$ cat config.mk
export PLATFORM = asap7
export DESIGN_NAME = fetch_stage
export DESIGN_NICKNAME = d
export VERILOG_FILES = /design/src/rtl/fetch_stage.sv
export SDC_FILE = /design/constraint.sdc
export NUM_CORES = 1
export LEC_CHECK = 0
export BUFFER_PORTS_ARGS = -buffer_cell BUFx2_ASAP7_75t_R
export CAP_MARGIN = 20
export CORE_MARGIN = 1.5
export CORE_UTILIZATION = 55
export CORNER = TC
export CTS_CLUSTER_SIZE = 20
export DETAILED_ROUTE_END_ITERATION = 10
export PLACE_DENSITY = 0.94
export SETUP_SLACK_MARGIN = 2.0
export SYNTH_ARGS = -nofsm -noshare
export SYNTH_HDL_FRONTEND = slang
export SYNTH_SLANG_ARGS = --single-unit
$ cat constraint.sdc
# times in ps, capacitances in fF
create_clock -name clk -period 610 [get_ports clk]
set_input_delay 61 -clock clk [delete_from_list [all_inputs] [get_ports clk]]
set_output_delay 61 -clock clk [all_outputs]
set_load 10 [all_outputs]
$ cat src/rtl/fetch_stage.sv
// Instruction-fetch stage: program counter, IF/ID pipeline register and
// delivered-instruction counter, with decode-resolved branch/jump redirects.
module fetch_stage #(
  parameter int PC_WIDTH    = 8,
  parameter int INSTR_WIDTH = 32,
  parameter logic [PC_WIDTH-1:0] RESET_PC = '0
) (
  input  logic                   clk,
  input  logic                   reset,
  input  logic                   stall,
  input  logic                   branch_taken,
  input  logic [15:0]            branch_offset,
  input  logic                   jump,
  input  logic [25:0]            jump_index,
  output logic [PC_WIDTH-1:0]    pc,
  input  logic [INSTR_WIDTH-1:0] instruction_in,
  output logic [INSTR_WIDTH-1:0] ifid_instruction,
  output logic [PC_WIDTH-1:0]    ifid_pc_plus1,
  output logic                   ifid_valid,
  output logic [15:0]            fetch_count
);

  // ifid_valid qualifies the IF/ID contents: when low the register holds a
  // nop bubble, and decode-side redirect requests are ignored because a bubble
  // cannot be a branch or jump.
  logic                   jump_en;
  logic                   branch_en;
  logic                   load_valid;
  logic [PC_WIDTH-1:0]    pc_plus1;
  logic [PC_WIDTH-1:0]    branch_target;
  logic [PC_WIDTH-1:0]    next_pc;
  logic [INSTR_WIDTH-1:0] next_instruction;
  logic [PC_WIDTH-1:0]    next_pc_plus1;
  logic                   next_valid;
  logic [15:0]            next_count;

  assign jump_en       = ifid_valid & jump;
  assign branch_en     = ifid_valid & branch_taken;
  assign pc_plus1      = pc + PC_WIDTH'(1);
  assign branch_target = ifid_pc_plus1 + branch_offset[PC_WIDTH-1:0];

  // Priority: jump, then branch (both squash), then stall, then sequential.
  always_comb begin
    next_pc          = pc;
    next_instruction = ifid_instruction;
    next_pc_plus1    = ifid_pc_plus1;
    next_valid       = ifid_valid;
    load_valid       = 1'b0;
    if (jump_en) begin
      next_pc          = jump_index[PC_WIDTH-1:0];
      next_instruction = '0;
      next_valid       = 1'b0;
    end else if (branch_en) begin
      next_pc          = branch_target;
      next_instruction = '0;
      next_valid       = 1'b0;
    end else if (!stall) begin
      next_pc          = pc_plus1;
      next_instruction = instruction_in;
      next_pc_plus1    = pc_plus1;
      next_valid       = 1'b1;
      load_valid       = 1'b1;
    end
  end

  always_comb begin
    next_count = fetch_count;
    if (load_valid && fetch_count != 16'hFFFF) begin
      next_count = fetch_count + 16'd1;
    end
  end

  always_ff @(posedge clk) begin
    if (reset) begin
      pc               <= RESET_PC;
      ifid_instruction <= '0;
      ifid_pc_plus1    <= '0;
      ifid_valid       <= 1'b0;
      fetch_count      <= '0;
    end else begin
      pc               <= next_pc;
      ifid_instruction <= next_instruction;
      ifid_pc_plus1    <= next_pc_plus1;
      ifid_valid       <= next_valid;
      fetch_count      <= next_count;
    end
  end

endmodule
# Word level (Yosys, flattened, before mapping)
# Cells that the tools add are included.
[classes] addsub=3 n_eq_ne=2 muxes=6 n_bitwise=5 reduce_logical=3
[ops] op="two-way mux 8 bit" n=3
[ops] op="adder 16 x 1 -> 16 bit, second input constant" n=1
[ops] op="inequality test 16 bit, second input constant" n=1
[ops] op="adder 8 x 1 -> 8 bit, second input constant" n=1
[ops] op="adder 8 bit" n=1
[ops] op="two-way mux 1 bit" n=3
[ops] op="inequality test 3 x 1 -> 1 bit, second input constant" n=1
[ops] op="inverter 1 bit" n=3
[ops] op="AND reduction 3 bit" n=1
[ops] op="OR reduction 3 bit" n=1
[ops] op="AND 1 bit" n=2
[ops] op="logical AND 1 bit" n=1
[word_totals] register_bits=65 input_bits=79 out_inout_bits=65 elab_cells=24

# Logic depth before layout (Yosys ltp)
# Gate-level depths: netlist of run 1.
[depth] word_depth=4 mapped_depth=8 mapped_depth_nobuf=8

# Worst setup path after synthesis of run 1
# Ideal clock, no wire load.
[synth_path] path_type="reg2reg" from="register ifid_pc_plus1[0]" to="register pc[6]" setup_time_ps=20.1 arrival_time_ps=328.8 required_time_ps=589.9 setup_slack_ps=261.1 stages_incl_launch_ff=9 path_buffers=0 synth_period_minus_slack_ps=348.9 path_cell_list="DFFHQNx1 -> INVx1 -> AND2x2 -> FAx1 -> MAJx2 -> OR3x1 -> OA211x2 -> XNOR2x2 -> OA211x2"
[synth_via] elab_chain_len=3
[synth_rtl] item="from (decl)" line="18" text="output logic [PC_WIDTH-1:0] ifid_pc_plus1,"
[synth_rtl] item="from (signal assigned)" line="83" text="ifid_pc_plus1 <= next_pc_plus1;"
[synth_rtl] item="adder 8 bit" line="40" text="assign branch_target = ifid_pc_plus1 + branch_offset[PC_WIDTH-1:0];"
[synth_rtl] item="two-way mux 8 bit" line="53" text="end else if (branch_en) begin"
[synth_rtl] item="two-way mux 8 bit" line="49" text="if (jump_en) begin"
[synth_rtl] item="to (signal assigned)" line="81" text="pc <= next_pc;"
[synth_rtl] item="to (decl)" line="15" text="output logic [PC_WIDTH-1:0] pc,"
# Every way passes these cells.
# A chain may end at the register's enable or synchronous reset.

# Worst setup path after layout of run 1
[layout_path] from="input port stall" to="register fetch_count[7]"
[layout_via] elab_chain_len=4
[layout_rtl] item="from (decl)" line="10" text="input logic stall,"
[layout_rtl] item="two-way mux 1 bit" line="57" text="end else if (!stall) begin"
[layout_rtl] item="two-way mux 1 bit" line="53"
[layout_rtl] item="two-way mux 1 bit" line="49"
[layout_rtl] item="logical AND 1 bit" line="68" text="if (load_valid && fetch_count != 16'hFFFF) begin"
[layout_rtl] item="to (signal assigned)" line="85" text="fetch_count <= next_count;"
[layout_rtl] item="to (decl)" line="20" text="output logic [15:0] fetch_count"
# Every way passes these cells.

==> metrics, run 1 <==
RSZ-0062 raised after global routing=no; sequential power share=41.3%; WL/cell=1.93 µm; # clock sinks=65; fin nets=577; max_slew headroom=46.2%; status=completed; fin util=70.0%; synth warn=1; post-detailed-placement half-perimeter wirelength=835 µm; row cnt=34; required time of the critical path=658 ps; setup ws final=295 ps; post-route ant nets=0; worst vdd ir=0.00188 V; Area Overhead vs Synth=23.5%; largest net degree at the start of global routing=35; routability cong.=0.556; number of diodes=0; CTS clock-pin slew for the worst setup and hold paths=33 ps; Routed WL=1100 µm; logic gate share of total power=28.1%; Worst-Margin Slew=172 ps; Final period util=51.6%; vias in the first global route=3,633; kind of end point of the critical path=flip-flop; final instance area=60.4 µm²; register area=19.0 µm²; TritonCTS clock tree=built; Pins Over Slew Limit=0; CP startpoint kind=primary input; # DRC=0; Avg Inst Size Synth=0.127 µm²; Hold Fails Final Rpt=0; proportion of layout cells with a drive suffix above 1=54.4%; Max clock buf depth=2; top_reg_cell synth=DFFHQNx1; clock share of power=30.6%; Synth Register Bits=65; Finished Layout Cells=570; vias per cell=6.65; NetSw=113 µW; setup_tns=0 ps; Sw Share=33.3%; Tmin final=315 ps; register area share after synthesis=38.7%; CP max-delay cell=OR4x2; crit-path cells=BUFx2 > INVx2 > BUFx3 > OA21x2 > NAND3x2 > OR4x2 > OAI21x1 > AND3x1; Cell Area, Placed=58.2 µm²; largest stage delay on the critical path=55 ps; commonest non-fill, non-tap cell in the layout=BUFx2; all-layer global routing usage=8.66%; total power=340 µW; Multi-input gate area=25.3 µm²; WHS=17.3 ps; critical path class=in2reg; Critical Path AT=363 ps; skew final=5.84 ps; Root Buffer=BUFx2; H-tree depth=3; Die Y=12.4 µm; fmax=3180 MHz; # fillers=450; most frequent cells in the layout=BUFx2 (127), INVx1 (71), DFFHQNx1 (65), OA211x2 (44), OR2x2 (39); total power density per cell area=5640 nW/µm²; internal power=227 µW; setup bufs post-CTS=0; DRT Pass-1 Iters=4; DR vias=3,791; CP Max Fanout=34; effective utilization at floorplan=56.7%; post-synth cell types=41; CTS Buf Count=9; port bufs=117; Leak Pwr=53.5 nW; Syn Inst Count=385; placed cells=554; Post-CTS Hold Buffers=0; pre-CTS setup slack=229 ps; Hold Crit Class=in2reg; first-pass GRT wire length=1710 µm; Max Cap Viol=0; Mapped Area=48.9 µm²; Die X-Extent=12.4 µm; grt total ovfl=0; Total Die Area=155 µm²; worst-skew pair later-pin latency=64 ps; number of I/O pins=144; core area=86.3 µm²; cts repair resizes=0; Initial DRC Count=171; syn_nets=465; Final Setup Violations=0; FFs w/ async S/R, synth=0%
worst max-delay path, delay by kind of cell:
family	cells	cell delay, ps
AOI/OAI and AO/OA	2	69
buffers and inverters	3	126
and+or+nand+nor	3	101
Yosys cell counts (2+ instances only):
cell type	n	area (µm²)
OR5x1	2	0.233
MAJx2	2	0.262
OR4x1	5	0.510
AO32x1	2	0.233
XNOR2x1	2	0.350
OA21x2	7	0.714
AO221x1	3	0.437
INVx1	71	3.11
DFFHQNx1	65	19.0
AO22x1	3	0.394
OR2x2	39	3.41
OA211x2	44	5.13
AOI21x1	4	0.467
XNOR2x2	15	2.41
NOR3x1	2	0.321
BUFx2	16	1.17
INVx2	4	0.233
AND2x2	10	0.875
AND3x1	13	1.14
OAI21x1	6	0.700
AO21x1	11	0.962
NOR2x1	6	0.525
XOR2x2	4	0.642
OR3x1	8	0.700
AO222x2	3	0.525
NAND2x1	20	1.75
OR4x2	4	0.467
power groups by stage:
stage / registers (mW) / logic, mW / clock network (mW)
floorplan: 0.145 / 0.0774 / 0
global placement: 0.146 / 0.0944 / 0
detailed placement: 0.146 / 0.0953 / 0
CTS: 0.141 / 0.0957 / 0.104
global route: 0.141 / 0.0989 / 0.109
finish: 0.141 / 0.0956 / 0.104
path summary, 6_finish.rpt:
kind	from	endpoint	slack [ps]	depth (start not counted)
min	jump_index[5]	pc[5]$_SDFFE_PP0P_	17	3
min reg2reg	fetch_count[15]$_SDFFE_PP0P_	fetch_count[15]$_SDFFE_PP0P_	56	1
max	stall	fetch_count[7]$_SDFFE_PP0P_	295	8
max reg2reg	ifid_pc_plus1[0]$_SDFFE_PP0P_	pc[6]$_SDFFE_PP0P_	297	8
flip-flops by register name, indices dropped and copies added (netlist names):
register          cells
ifid_pc_plus1         8
pc                    8
fetch_count          16
ifid_instruction     32
ifid_valid            1
per-layer routing:
layer  global-route usage (%)  wire [µm]  vias to the layer above
M7                          0          0                        -
M6                          0          0                        0
M5                       4.15         74                        0
M4                       3.27        115                       83
M3                       16.7        513                      247
M2                       18.3        395                     1959
M1                          -          -                     1502
layout make-up:
| class | instances | area share [%] |
|---|---|---|
| Sequential cell | 65 | 31.4 |
| Clock buffer | 13 | 2.85 |
| Clock inverter | 3 | 0.821 |
| Timing Repair Buffer | 118 | 14.3 |
| Multi-Input combinational cell | 228 | 41.9 |
| Inverter | 75 | 5.53 |
| Tap cell | 68 | 3.28 |
cells by family after synthesis:
group | count (synthesis) | synth area share, %
and+or+nand+nor | 116 | 22.4
adders and majority gates | 3 | 0.954
buffers and inverters | 92 | 9.57
AOI/OAI and AO/OA | 88 | 21.3
xor gates and xnor gates | 21 | 6.94
DFF | 65 | 38.7
Note: power is estimated with default switching activity, not from simulation.
==> run 2: changes to the inputs <==
--- a/config.mk
+++ b/config.mk
@@ -8,11 +8,11 @@
 export BUFFER_PORTS_ARGS = -buffer_cell BUFx2_ASAP7_75t_R
 export CAP_MARGIN = 20
 export CORE_MARGIN = 1.5
-export CORE_UTILIZATION = 55
+export CORE_UTILIZATION = 51
 export CORNER = TC
 export CTS_CLUSTER_SIZE = 20
 export DETAILED_ROUTE_END_ITERATION = 10
-export PLACE_DENSITY = 0.94
+export PLACE_DENSITY = 0.88
 export SETUP_SLACK_MARGIN = 2.0
 export SYNTH_ARGS = -nofsm -noshare
 export SYNTH_HDL_FRONTEND = slang
==> constraint.sdc (replaced) <==
# times in ps, capacitances in fF
create_clock -name clk -period 330 [get_ports clk]
set_input_delay 33 -clock clk [delete_from_list [all_inputs] [get_ports clk]]
set_output_delay 33 -clock clk [all_outputs]
set_load 10 [all_outputs]
==> run 2 against run 1 <==
Net effect: cell count increased by 1.6%; via count increased by 0.69%; combinational power increased by 86%; cell area about the same; sequential share of layout area about the same; worst hold slack got worse by 9.9 ps; clock power increased by 44%; global-route usage decreased by 0.55 points; critical path depth unchanged.
==> metrics, run 2 (synthesized netlist as in run 1, its figures left out) <==
max_slew headroom=69.8%; max reg flops=32; Pins Over Slew Limit=0; vias per cell=6.59; first-pass GRT wire length=1730 µm; Hold Crit Class=in2reg; M2 wire length=384 µm; Total Die Area=164 µm²; biggest regs=ifid_instruction x32, fetch_count x16; Worst-Margin Slew=96.6 ps; RSZ-0062 raised after global routing=no; DRT Pass-1 Iters=4; worst-skew pair later-pin latency=61 ps; all-layer global routing usage=8.10%; WL/cell=1.89 µm; fin util=65.4%; setup_tns=0 ps; M4 Resource Use GR=3.22%; Final Setup Violations=0; number of diodes=0; post-detailed-placement half-perimeter wirelength=851 µm; Max Cap Viol=0; post-route ant nets=0; CTS clock-pin slew for the worst setup and hold paths=33 ps; worst vdd ir=0.00291 V; required time of the critical path=380 ps; Final period util=92.0%; fmax=3290 MHz; WHS Endpoint=pc[7]$_SDFFE_PP0P_; row cnt=35; critical path class=reg2reg; most frequent cells in the layout=BUFx2 (130), INVx1 (69), DFFHQNx1 (65), OA211x2 (44), OR2x2 (39); number of I/O pins=144; setup bufs post-CTS=0; port bufs=117; reg2reg end=pc[6]$_SDFFE_PP0P_; Hold Fails Final Rpt=0; proportion of layout cells with a drive suffix above 1=55.4%; routability cong.=0.550; effective utilization at floorplan=53.0%; largest net degree at the start of global routing=34; Die Y=12.8 µm; CP startpoint kind=flip-flop; Area Overhead vs Synth=23.4%; H-tree depth=3; Leak Pwr=53.5 nW; fin nets=585; WHS=7.34 ps; vias in the first global route=3,772; CP Max Fanout=4; GR peak layer=M3; commonest non-fill, non-tap cell in the layout=BUFx2; DR vias=3,817; # clock sinks=65; Min-Delay Path Depth=4; RR Startpoint=ifid_pc_plus1[0]$_SDFFE_PP0P_; GRT M3 Usage=16.3%; Root Buffer=BUFx2; total power density per cell area=9750 nW/µm²; core area=92.4 µm²; # fillers=472; grt total ovfl=0; Hold Crit Start=jump_index[7]; Max clock buf depth=2; skew final=4.99 ps; Initial DRC Count=90; kind of end point of the critical path=flip-flop; M4 WL=114 µm; Die X-Extent=12.8 µm; Largest Register=ifid_instruction; M3 Wirelength=515 µm; flop-to-flop setup slack=26 ps; FF-to-FF path depth=8; Routed WL=1090 µm; # DRC=0; CTS Buf Count=9; Critical Path AT=354 ps; TritonCTS clock tree=built; Tmin final=304 ps; total power=588 µW; status=completed; M2 Usage GRT=16.2%
[run 2: cell types whose count changed in the layout (fill, tap and decap cells not counted)]
cell          change
INVx1             -2
INVx2             +2
CKINVDCx5p33      -1
BUFx4f            +1
BUFx3             +5
BUFx24            -2
BUFx10            +2
BUFx2             +3
INVx5             -1
[run 2: critical path, cell delays in order (launching register included)]
cell      delay (ps)
DFFHQNx1          64
INVx2             16
AND2x2            23
FAx1              26
MAJx2             41
OR3x1             28
OA211x2           39
XNOR2x2           30
OA211x2           25
[run 2: how the worst max path moves through the flow]
stage | from | end | slack (ps) | depth (start not counted)
after floorplan | ifid_pc_plus1[0]$_SDFFE_PP0P_ | pc[6]$_SDFFE_PP0P_ | 9 | 8
after global placement | ifid_pc_plus1[0]$_SDFFE_PP0P_ | pc[6]$_SDFFE_PP0P_ | 29 | 8
after detailed placement | ifid_pc_plus1[0]$_SDFFE_PP0P_ | pc[6]$_SDFFE_PP0P_ | 27 | 8
after CTS | ifid_pc_plus1[0]$_SDFFE_PP0P_ | pc[6]$_SDFFE_PP0P_ | 25 | 8
after global routing | ifid_pc_plus1[0]$_SDFFE_PP0P_ | pc[6]$_SDFFE_PP0P_ | 20 | 8
final | ifid_pc_plus1[0]$_SDFFE_PP0P_ | pc[6]$_SDFFE_PP0P_ | 26 | 8
[run 2: repair_timing]
item                      in CTS  in global routing
hold buffers                   3                  0
hold endpoints to repair       5                  0
resized for setup              0                  0
[run 2: through the flow]
step	cell area, µm²	instances	setup slack, ps
6_report	60.4	579	26.2
5_1_grt	60.4	579	20.2
4_1_cts	60.4	579	25.4
3_5_place_dp	58.7	561	27.2
3_3_place_gp	58.7	561	29.1
2_1_floorplan	48.9	385	8.55
[run 2: where the power goes]
group,switching (mW),internal [mW]
registers,0.0104,0.250
clock network,0.0820,0.0676
logic,0.108,0.0704
[run 2: routing by layer]
| metal | vias up | share of wire (%) |
|---|---|---|
| M7 | - | 0 |
| M1 | 1515 | - |
| M5 | 0 | 7.1 |
| M4 | 82 | 10 |
| M2 | 1959 | 35 |
| M6 | 0 | 0 |
| M3 | 261 | 47 |
[run 2: area by class of cell]
class                   count  area, µm²  share of cell area [%]
inverters                  75       3.37                    5.58
flip-flops and latches     65       19.0                    31.4
clock inverters             1     0.0729                   0.121
multi-input cells         228       25.3                    41.9
well taps                  70       2.04                    3.38
repair buffers            126       9.27                    15.4
clock buffers              14       1.37                    2.27
==> run 3: changes to the inputs <==
--- a/config.mk
+++ b/config.mk
@@ -13,7 +13,9 @@
 export CTS_CLUSTER_SIZE = 20
 export DETAILED_ROUTE_END_ITERATION = 10
 export PLACE_DENSITY = 0.88
+export RECOVER_POWER = 100
 export SETUP_SLACK_MARGIN = 2.0
+export SLEW_MARGIN = 20
 export SYNTH_ARGS = -nofsm -noshare
 export SYNTH_HDL_FRONTEND = slang
 export SYNTH_SLANG_ARGS = --single-unit
==> run 3 against run 2 <==
Net effect: global-route usage did not move; cell count unchanged; clock skew about the same; routed wire length is 0.64% higher; combinational power barely moved; count of clock-buffer cells in the layout unchanged; die area unchanged; fmax decreased by 1.6%; largest power group unchanged.
==> metrics, run 3 (synthesized netlist as in run 1, its figures left out) <==
status=completed; Min-Delay Path Depth=4; Final period util=93.5%; fin nets=585; row cnt=35; number of diodes=0; CP Max Fanout=4; # clock sinks=65; Max Cap Viol=0; CTS Buf Count=9; Pins Over Slew Limit=0; total power density per cell area=9770 nW/µm²; FF-to-FF path depth=8; pre-CTS setup slack=27.2 ps; required time of the critical path=380 ps; setup ws final=21.3 ps; Area Overhead vs Synth=22.9%; Total Die Area=164 µm²; CP startpoint kind=flip-flop; worst vdd ir=0.00291 V; largest stage delay on the critical path=61 ps; Root Buffer=BUFx2; critical path class=reg2reg; skew final=5.02 ps; M4 WL=118 µm; worst path bufs/invs=1; setup bufs post-CTS=0; first-pass GRT wire length=1730 µm; DRT Pass-1 Iters=4; M3 Wirelength=520 µm; Largest Register=ifid_instruction; Die Y=12.8 µm; largest net degree at the start of global routing=34; fin util=65.1%; Hold Crit Class=in2reg; crit-path cells=INVx1 > AND2x2 > FAx1 > MAJx2 > OR3x1 > OA211x2 > XNOR2x2 > OA211x2; core area=92.4 µm²; Initial DRC Count=95; vias per cell=6.65; proportion of layout cells with a drive suffix above 1=54.2%; max_slew headroom=69.6%; post-detailed-placement half-perimeter wirelength=851 µm; port bufs=117; CTS clock-pin slew for the worst setup and hold paths=32 ps; Leak Pwr=53.1 nW; total power=588 µW; kind of end point of the critical path=flip-flop; Final Setup Violations=0; RSZ-0062 raised after global routing=no; worst-skew pair later-pin latency=62 ps; effective utilization at floorplan=53.0%; number of I/O pins=144; all-layer global routing usage=8.10%; Die X-Extent=12.8 µm; grt total ovfl=0; TritonCTS clock tree=built; WHS=7.64 ps; vias in the first global route=3,772; WL/cell=1.90 µm; max reg flops=32; cts repair resizes=0; Routed WL=1100 µm; Hold Fails Final Rpt=0; routability cong.=0.550; most frequent cells in the layout=BUFx2 (132), INVx1 (74), DFFHQNx1 (65), OA211x2 (44), OR2x2 (39); CP delay by family, top=adder cells; M2 wire length=381 µm; post-route ant nets=0; Levels on crit path=8; biggest regs=ifid_instruction x32, fetch_count x16; Worst-Margin Slew=97.2 ps; commonest non-fill, non-tap cell in the layout=BUFx2; DR vias=3,850; Critical Path AT=359 ps; setup_tns=0 ps; Max clock buf depth=2; # DRC=0; fmax=3240 MHz; CP max-delay cell=DFFHQNx1; Tmin final=309 ps; CP most frequent cell=OA211x2; H-tree depth=3
-- run 3: cell count changes in the layout (fill, tap and decap cells not counted) --
cell     delta
NAND3x2     -1
INVx2       -5
NAND3x1     +1
BUFx2       +2
BUFx3       -2
INVx1       +5
-- run 3: final cells by class --
type	instances	area [µm²]
Tap cell	70	2.04
Timing Repair Buffer	126	9.24
Fill cell	478	32.2
Inverter	75	3.30
Clock buffer	14	1.37
Multi-Input combinational cell	228	25.2
Sequential cell	65	19.0
Clock inverter	1	0.0729
-- run 3: final timing paths --
check	startpoint	endpoint	slack (ps)
worst min-delay path	jump_index[7]	pc[7]$_SDFFE_PP0P_	8
worst max-delay path	ifid_pc_plus1[0]$_SDFFE_PP0P_	pc[6]$_SDFFE_PP0P_	21
worst max register to register	ifid_pc_plus1[0]$_SDFFE_PP0P_	pc[6]$_SDFFE_PP0P_	21
worst min register to register	fetch_count[15]$_SDFFE_PP0P_	fetch_count[15]$_SDFFE_PP0P_	58
-- run 3: per-stage QoR --
stage,std cells,instance area (µm²)
after floorplan,385,48.9
after global placement,561,58.7
after detailed placement,561,58.7
after CTS,579,60.4
after global routing,579,60.1
final,579,60.1
-- run 3: report_power, final --
group / internal, mW / switching (mW)
combinational: 0.0702 / 0.108
sequential: 0.250 / 0.0101
clock: 0.0676 / 0.0820
total: 0.388 / 0.200
-- run 3: worst min-delay path, cell delays in order --
cell      delay (ps)
BUFx2             16
AOI221x1          12
OA22x2            18
NAND2x1            8
-- run 3: timing repair --
action,4_1_cts,5_1_grt
hold buffers,3,0
endpoints found under the hold margin,5,0
endpoints found under the setup margin,0,0
-- run 3: layer usage --
layer	global-route usage (%)	share of wire, %
M5	3.90	7.2
M6	0	0
M7	0	0
M4	3.22	11
M3	16.3	47
M2	16.2	35
